<file path="src/rtl/pipe_buffer.sv">
// rtl/pipe_buffer.sv - DEPTH-entry elastic pipeline buffer with valid/ready, flush and occupancy
// Optional same-cycle pass-through when empty: define PIPE_BUFFER_BYPASS_EN.
module pipe_buffer #(
  parameter int              WIDTH = 32,
  parameter int              DEPTH = 2,
  parameter logic [WIDTH-1:0] INIT = '0
) (
  input  logic                       clk,
  input  logic                       rst,
  input  logic                       flush,
  input  logic                       in_valid,
  output logic                       in_ready,
  input  logic [WIDTH-1:0]           din,
  output logic                       out_valid,
  input  logic                       out_ready,
  output logic [WIDTH-1:0]           dout,
  output logic [$clog2(DEPTH+1)-1:0] count
);

  localparam int PW = (DEPTH > 1) ? $clog2(DEPTH) : 1;
  localparam int CW = $clog2(DEPTH + 1);

  logic [WIDTH-1:0] mem [DEPTH];
  logic [PW-1:0]    wr_ptr;
  logic [PW-1:0]    rd_ptr;
  logic [CW-1:0]    cnt;
  logic             held;
  logic             full;
  logic             passthru;
  logic             push;
  logic             pop;

  function automatic logic [PW-1:0] ptr_next(input logic [PW-1:0] p);
    return (p == PW'(DEPTH - 1)) ? '0 : p + PW'(1);
  endfunction

  assign held     = (cnt != '0);
  assign full     = (cnt == CW'(DEPTH));
  assign in_ready = !full;
  assign count    = cnt;

`ifdef PIPE_BUFFER_BYPASS_EN
  logic bypass;

  // An empty buffer presents the producer's entry directly; a taken
  // pass-through never touches storage or the count.
  assign bypass    = !held && in_valid && !flush;
  assign passthru  = bypass && out_ready;
  assign out_valid = held || bypass;
  assign dout      = held ? mem[rd_ptr] : (bypass ? din : INIT);
`else
  assign passthru  = 1'b0;
  assign out_valid = held;
  assign dout      = held ? mem[rd_ptr] : INIT;
`endif

  assign push = in_valid && !full && !flush && !passthru;
  assign pop  = held && out_ready && !flush;

  always_ff @(posedge clk or posedge rst) begin
    if (rst) begin
      for (int i = 0; i < DEPTH; i++) begin
        mem[i] <= INIT;
      end
    end else if (push) begin
      mem[wr_ptr] <= din;
    end
  end

  always_ff @(posedge clk or posedge rst) begin
    if (rst) begin
      wr_ptr <= '0;
      rd_ptr <= '0;
      cnt    <= '0;
    end else if (flush) begin
      wr_ptr <= '0;
      rd_ptr <= '0;
      cnt    <= '0;
    end else begin
      if (push) begin
        wr_ptr <= ptr_next(wr_ptr);
      end
      if (pop) begin
        rd_ptr <= ptr_next(rd_ptr);
      end
      case ({push, pop})
        2'b10:   cnt <= cnt + CW'(1);
        2'b01:   cnt <= cnt - CW'(1);
        default: cnt <= cnt;
      endcase
    end
  end

endmodule

</file>
<file path="config.mk">
export PLATFORM = ihp-sg13g2
export DESIGN_NAME = pipe_buffer
export DESIGN_NICKNAME = d
export VERILOG_FILES = /design/src/rtl/pipe_buffer.sv
export SDC_FILE = /design/constraint.sdc
export NUM_CORES = 1
export LEC_CHECK = 0
export ABC_AREA = 1
export BUFFER_PORTS_ARGS = -buffer_cell sg13g2_buf_2
export CORE_MARGIN = 20
export CORE_UTILIZATION = 46
export CTS_CLUSTER_DIAMETER = 30
export CTS_CLUSTER_SIZE = 6
export DETAILED_ROUTE_END_ITERATION = 10
export PLACE_DENSITY = 0.7
export SYNTH_ARGS = -nofsm -noshare
export SYNTH_HDL_FRONTEND = slang
export SYNTH_SLANG_ARGS = --single-unit
</file>
<file path="constraint.sdc">
create_clock -name clk -period 4.4 [get_ports clk]
set_input_delay 0.88 -clock clk [delete_from_list [all_inputs] [get_ports clk]]
set_output_delay 0.88 -clock clk [all_outputs]
set_load 0.005 [all_outputs]
</file>
Yosys cells after proc, flatten, opt, wreduce, memory -nomap -nowiden:

Cells that the tools add are included.

* flip-flop bits (word level): 68
* latch bits: 0
* memory bits (writable): 0
* bits in read-only memories: 0
* input bits: 37
* output and inout port bits: 36
* logic and storage cells: 43
* memories kept: 0

* add/sub/neg operators: 4
* multiply operators: 0
* divide/modulo/power cells: 0
* magnitude comparators: 3
* eq/ne operators: 3
* shift operators: 0
* mux-type cells: 15
* bitwise operators: 2
* reductions and logical operators: 11

Operators by type and width (count)
* 2-to-1 mux 32 bit: 5
* bitwise mux 64 bit: 1
* demux 32 bit (select 1 bit): 1
* 2-to-1 mux 1 bit: 6
* nonzero test 2 bit: 3
* logical AND 1 bit: 5
* == test 2 bit (second input constant): 2
* >= comparator 2 bit (second input constant): 2
* inverter 1 -> 2 bit: 2
* case mux 2 bit (2 select lines): 1
* nonzero test 3 bit: 1
* adder 1 bit (second input constant): 2
* adder 2 x 1 -> 2 bit (second input constant): 1
* == test 2 x 1 -> 1 bit (second input constant): 1
* logical NOT 1 bit: 2
* less-than comparator 2 x 1 -> 1 bit (second input constant): 1
* 2-to-1 mux 2 bit: 1
* subtractor 2 x 1 -> 2 bit (second input constant): 1

Depth between registers and ports, before layout:

Gate-level depths: netlist of run 1.

* depth after elaboration: 7
* mapped depth: 8
* gate-level depth less buffers: 8

Least setup slack after synthesis of run 1:

OpenSTA, ideal clock, no wires.

* kind: reg2out
* start: register cnt[1] (netlist: count[1])
* end: output dout[10]
* arrival time: 0.708 ns
* data required time: 3.520 ns
* setup slack: 2.812 ns
* cell stages (with the launch flop): 6
* buffers on the path: 1
* path through: dfrbpq_1 -> nor2_1 -> inv_1 -> buf_1 -> o21ai_1 -> a21oi_1

* cells in the longest elaborated chain, start to end: 2

RTL lines
* start, declared: line 26 `logic [CW-1:0] cnt;`
* start signal, assigned: line 87 `2'b10: cnt <= cnt + CW'(1);`
* start signal, assigned: line 88 `2'b01: cnt <= cnt - CW'(1);`
* start signal, assigned: line 89 `default: cnt <= cnt;`
* nonzero test 2 bit: line 37 `assign held = (cnt != '0);`
* net out_valid: line 14 `output logic out_valid,`
* 2-to-1 mux 32 bit: line 54 `assign dout = held ? mem[rd_ptr] : INIT;`
* end, declared: line 16 `output logic [WIDTH-1:0] dout,`

The timed path passes the listed nets, and every way through them passes these cells.

Worst setup path in the final report of run 1:

* start: register cnt[1] (netlist: count[1])
* end: output dout[20]

* cells in the longest elaborated chain, start to end: 2

RTL lines (line)
* nonzero test 2 bit: 37
* 2-to-1 mux 32 bit: 54

Every way passes these cells.

==> metrics.cfg, run 1 <==
[status]
run_status=complete, but fails checks
violations=fanout limit

[timing]
hold_viol=0
timing.final.crit_share=0.575
slew_violations=0
setup_viol=0
rsz0062_at_grt=false
worst_slew_pin_slew_ns=0.254
skew_ns=0.00209
fmax_ghz=0.395
drv_fanout=1
setup-tns-final_ns=0
period_minus_slack_ns=2.53
setup_ws_ns=1.87
maxSlewHeadroom=0.899

[synthesis]
syn-num-nets=417
syn_area_um2=5780
syn_avg_cell_area_um2=15.2
yosys_warnings=1
synth-seq-cells=68
yosys.cell_types.count=15
syn_inst=380
synth-seq-area-share=0.576

[die]
boundaryPins=73
tap_cells=0
die_area_um2=23100
start_util=0.488
die_h_um=152
placementRows=28
chipWidth_um=152
coreArea_um2=11800

[setup_path]
slowest_delay_ns=0.26
cp_max_fo=8
endpoint_kind=output pin
crit_family=buffers and inverters
start_kind=flop
cp_data_required_time_ns=3.52
worstPathArrival_ns=1.65
path_buf_inv=5
cp_slowest_cell=dfrbpq_1
cpMostUsedCell=buf_1
criticalPathCategory=flop to output pin
crit_chain=nor2_1 -> inv_1 -> buf_1 -> buf_1 -> buf_1 -> o21ai_1 -> a21oi_1 -> buf_2

[drt]
drcViolationCount=0
num_vias=2741
wl_um=10800
wire_per_inst_um=21.6
ant_nets=0
dr.pass1.iters=4
dr.first_iter.drc_count=118
via_per_inst=5.50

[final_layout]
fin_nets=525
nFillCells=694
multi_input_area_um2=1840
drive_above_1_share=0.183
n_antenna_cell=0
area_growth_pct=20.6
seq_area_um2=3330

[clock_network]
htreeDepth=4
clkLatencyLatePin_ns=0.33
postCtsHoldBufs=0
clk_pin_slew_ns=0.03
cts_resized=0
cts_num_sinks=68
cts_buffers=17
root_buffer=buf_4
cts_setup_buffers=0
cts_tree=built
cts_buffer_depth=2

[grt]
grt_overflow=0
grt_pass1_vias=2904
grt_max_degree=17
grt_pass1_wl_um=17500
track_usage=0.0659
antenna_found_initial=0

[power_and_ir_drop]
peakVddDrop_mv=1.78
pwr_density_cell_nw_per_um2=294
leakage_nw=336

[placed_design]
dp_hpwl_um=8520
gp_congestion=0.533
dp_slack_ns=2.18
numPortBuffers=72

[run]
maxCapViolations=0

[hold_path]
hp-class=flop to flop

[cell usage in the layout (no fill, tap or decap)]
cell and n:
o21ai_1 98, inv_1 83, nand2_1 76, buf_2 72, dfrbpq_1 68, buf_1 40, a21oi_1 34, buf_8 16
nand4_1 3, nor2_1 2, inv_2 1, a21oi_2 1, nand3_1 1, nor2b_1 1, xor2_1 1, buf_4 1
[state kept, by name, summed over array words and instances, names as in the netlist]
signal	count
mem	64
count	2
rd_ptr	1
wr_ptr	1
[worst paths after layout]
check	endpoint	from	slack [ns]	depth (start not counted)
min	rd_ptr$_DFFE_PP0P_	rd_ptr$_DFFE_PP0P_	0.28	1
max reg2reg	mem[10]$_DFFE_PP0P_	count[1]$_DFFE_PP0P_	3.06	7
min reg2reg	rd_ptr$_DFFE_PP0P_	rd_ptr$_DFFE_PP0P_	0.28	1
min in group asynchronous	mem[5]$_DFFE_PP0P_	rst	0.88	2
max	dout[20]	count[1]$_DFFE_PP0P_	1.87	8
max in group asynchronous	mem[57]$_DFFE_PP0P_	rst	2.55	6
[area by class of cell]
type,instances,area share
clock inverter,12,0.00937
multi-input combinational,217,0.265
sequential,68,0.478
clock buffer,17,0.0562
timing repair buffer,112,0.135
inverter,72,0.0565
[power by group]
| group | internal (mW) | switching (mW) |
|---|---|---|
| Clock | 0.282 | 0.171 |
| Combinational | 0.159 | 0.225 |
| Sequential | 1.14 | 0.0769 |
[Yosys cell counts]
master | number | area, µm²
buf_4 | 4 | 58.1
nor2_1 | 2 | 14.5
a21oi_1 | 34 | 308
nor2b_1 | 1 | 9.07
nand2_1 | 76 | 552
dfrbpq_1 | 68 | 3330
buf_1 | 10 | 72.6
inv_1 | 71 | 386
o21ai_1 | 98 | 889
xor2_1 | 1 | 14.5
inv_2 | 1 | 7.26
nand4_1 | 3 | 32.7
a21oi_2 | 1 | 14.5
buf_2 | 9 | 81.6
nand3_1 | 1 | 9.07
[layer usage]
metal | share of wire | vias to the layer above | routed length (µm) | GRT usage
Metal1 | - | 1486 | - | -
Metal2 | 0.54 | 1205 | 5830 | 0.165
Metal3 | 0.44 | 48 | 4730 | 0.106
Metal4 | 0.018 | 2 | 197 | 0
Metal5 | 0.00028 | - | 3 | 0
[metrics by stage]
stage	total power [mW]	utilization	cells	cell area, µm²	hold WS (ns)
4_1_cts	2.07	0.589	498	6970	0.289
5_1_grt	2.16	0.589	498	6970	0.300
3_5_place_dp	1.61	0.550	469	6510	0.278
3_3_place_gp	1.60	0.550	469	6510	0.278
2_1_floorplan	1.44	-	380	5780	0.262
6_report	2.05	0.589	498	6970	0.284
[worst reg2reg max path, stage by stage (launching register included)]
cell and delay [ns]:
dfrbpq_1 0.26, a21oi_2 0.11, nand2_1 0.12, buf_1 0.18
buf_1 0.20, buf_1 0.20, nand2_1 0.09, o21ai_1 0.05
[kinds of logic (layout without fill, tap and decap cells)]
kind of cell | after synthesis | in the layout | share of synthesized area
AOI/OAI and AO/OA | 133 | 133 | 0.210
buffers and inverters | 95 | 213 | 0.105
and+or+nand+nor | 83 | 83 | 0.107
DFF | 68 | 68 | 0.576
xor gates and xnor gates | 1 | 1 | 0.00251
No activity file was read; power rests on OpenSTA's default activity.
==> run 2, diff against run 1 <==
Clock period 4.4 ns to 2.42 ns, I/O delays scaled along.
==> metrics.cfg, run 2 (synthesized netlist as in run 1, its figures left out) <==
[status]
run_status=complete, but fails checks  ; unchanged
violations=fanout limit  ; unchanged

[grt]
grt_overflow=0  ; unchanged
grt_max_degree=17  ; unchanged
grt_pass1_vias=2996  ; was 2904
antenna_found_initial=0  ; unchanged
grt_pass1_wl_um=17700  ; was 17500 µm
track_usage=0.0673  ; was 0.0659

[timing]
period_minus_slack_ns=1.93
setup_ws_ns=0.487  ; was 1.87 ns
skew_ns=0.00189  ; was 0.00209 ns
drv_fanout=1  ; unchanged
hold_viol=0  ; unchanged
worst_slew_pin_slew_ns=0.256  ; was 0.254 ns
rsz0062_at_grt=false  ; unchanged
timing.final.crit_share=0.799
slew_violations=0  ; unchanged
maxSlewHeadroom=0.898  ; was 0.899
fmax_ghz=0.517
setup_viol=0  ; unchanged
setup-tns-final_ns=0  ; unchanged

[die]
die_h_um=152  ; unchanged
placementRows=28  ; unchanged
start_util=0.488  ; unchanged
die_area_um2=23100  ; unchanged
tap_cells=0  ; unchanged
chipWidth_um=152  ; unchanged
coreArea_um2=11800  ; unchanged
boundaryPins=73  ; unchanged

[drt]
wire_per_inst_um=21.7  ; was 21.6 µm
via_per_inst=5.51  ; was 5.50
num_vias=2770  ; was 2741
drcViolationCount=0  ; unchanged
wl_um=10900  ; was 10800 µm
dr.first_iter.drc_count=140  ; was 118
ant_nets=0  ; unchanged
dr.pass1.iters=4  ; unchanged

[clock_network]
cts_buffer_depth=2  ; unchanged
htreeDepth=4  ; unchanged
cts_resized=0  ; unchanged
cts_num_sinks=68  ; unchanged
root_buffer=buf_4  ; unchanged
cts_buffers=17  ; unchanged
cts_setup_buffers=0  ; unchanged
postCtsHoldBufs=0  ; unchanged
clkLatencyLatePin_ns=0.33  ; about the same
clk_pin_slew_ns=0.03  ; about the same
cts_tree=built  ; unchanged

[setup_path]
r2r_setup_slack_ns=1.14  ; was 3.06 ns
worstPathArrival_ns=1.45  ; was 1.65 ns
cp_max_fo=8  ; unchanged
endpoint_kind=output pin  ; unchanged
start_kind=flop  ; unchanged
cp_data_required_time_ns=1.94  ; was 3.52 ns
criticalPathCategory=flop to output pin  ; unchanged

[placed_design]
dp_hpwl_um=8520  ; about the same
gp_congestion=0.545  ; was 0.533
dpl_cell_area_um2=6560  ; was 6510 µm²
dp_slack_ns=0.840  ; was 2.18 ns
numPortBuffers=72  ; unchanged

[final_layout]
nFillCells=674  ; was 694
n_antenna_cell=0  ; unchanged
layout_commonest_cell=o21ai_1  ; unchanged
largest_reg_flops=64  ; unchanged
layout_common_cells=o21ai_1, inv_1, nand2_1, buf_2, dfrbpq_1  ; was o21ai_1, inv_1, nand2_1
top_register=mem  ; unchanged
fin_nets=530  ; was 525
drive_above_1_share=0.189  ; was 0.183
fin_area_um2=7010  ; was 6970 µm²
area_growth_pct=21.3  ; was 20.6%

[power_and_ir_drop]
pwr_density_cell_nw_per_um2=533  ; was 294 nW/µm²
peakVddDrop_mv=4.02  ; was 1.78 mV
leakage_nw=335  ; was 336 nW

[hold_path]
hp-class=flop to flop  ; unchanged

[run]
maxCapViolations=0  ; unchanged

## run 2: cell types whose count changed in the layout (fill, tap and decap cells not counted)
| cell | delta |
|---|---|
| buf_1 | +1 |
| buf_2 | +4 |
## run 2: power breakdown
group,internal (mW),total (mW),switching [mW]
Clock,0.513,0.829,0.316
Sequential,2.07,2.20,0.137
Combinational,0.294,0.703,0.409
Total,2.87,3.74,0.862
## run 2: final timing paths
check	startpoint	end	cells after the start
max in group asynchronous	rst	mem[59]$_DFFE_PP0P_	5
min in group asynchronous	rst	mem[38]$_DFFE_PP0P_	2
worst min-delay path	mem[61]$_DFFE_PP0P_	mem[61]$_DFFE_PP0P_	2
worst min register to register	mem[61]$_DFFE_PP0P_	mem[61]$_DFFE_PP0P_	2
worst max-delay path	rd_ptr$_DFFE_PP0P_	dout[17]	7
worst max register to register	count[0]$_DFFE_PP0P_	mem[43]$_DFFE_PP0P_	7
## run 2: final cells by class
type | count | area (µm²) | area share
repair buffers | 117 | 987 | 0.141
flip-flops and latches | 68 | 3330 | 0.475
multi-input cells | 217 | 1840 | 0.263
inverters | 72 | 394 | 0.0561
clock inverters | 12 | 65.3 | 0.00931
clock buffers | 17 | 392 | 0.0559
## run 2: per-layer routing
layer	wire length, µm	vias up	GRT usage
Metal5	0	-	0
Metal4	34	0	0
Metal3	4790	13	0.106
Metal2	6090	1262	0.170
Metal1	-	1495	-
## run 2: worst max-delay path, stage by stage, from the launching register on
cell	delay, ns
dfrbpq_1	0.19
inv_1	0.13
buf_1	0.20
buf_2	0.16
buf_1	0.17
o21ai_1	0.10
a21oi_1	0.09
buf_2	0.09
## run 2: per-stage QoR
step	util	power [mW]	instances	hold WS, ns
after global placement	0.554	2.90	474	0.274
final	0.592	3.74	503	0.289
after CTS	0.592	3.77	503	0.291
after floorplan	-	2.62	380	0.262
after detailed placement	0.554	2.93	474	0.281
after global routing	0.592	3.94	503	0.303
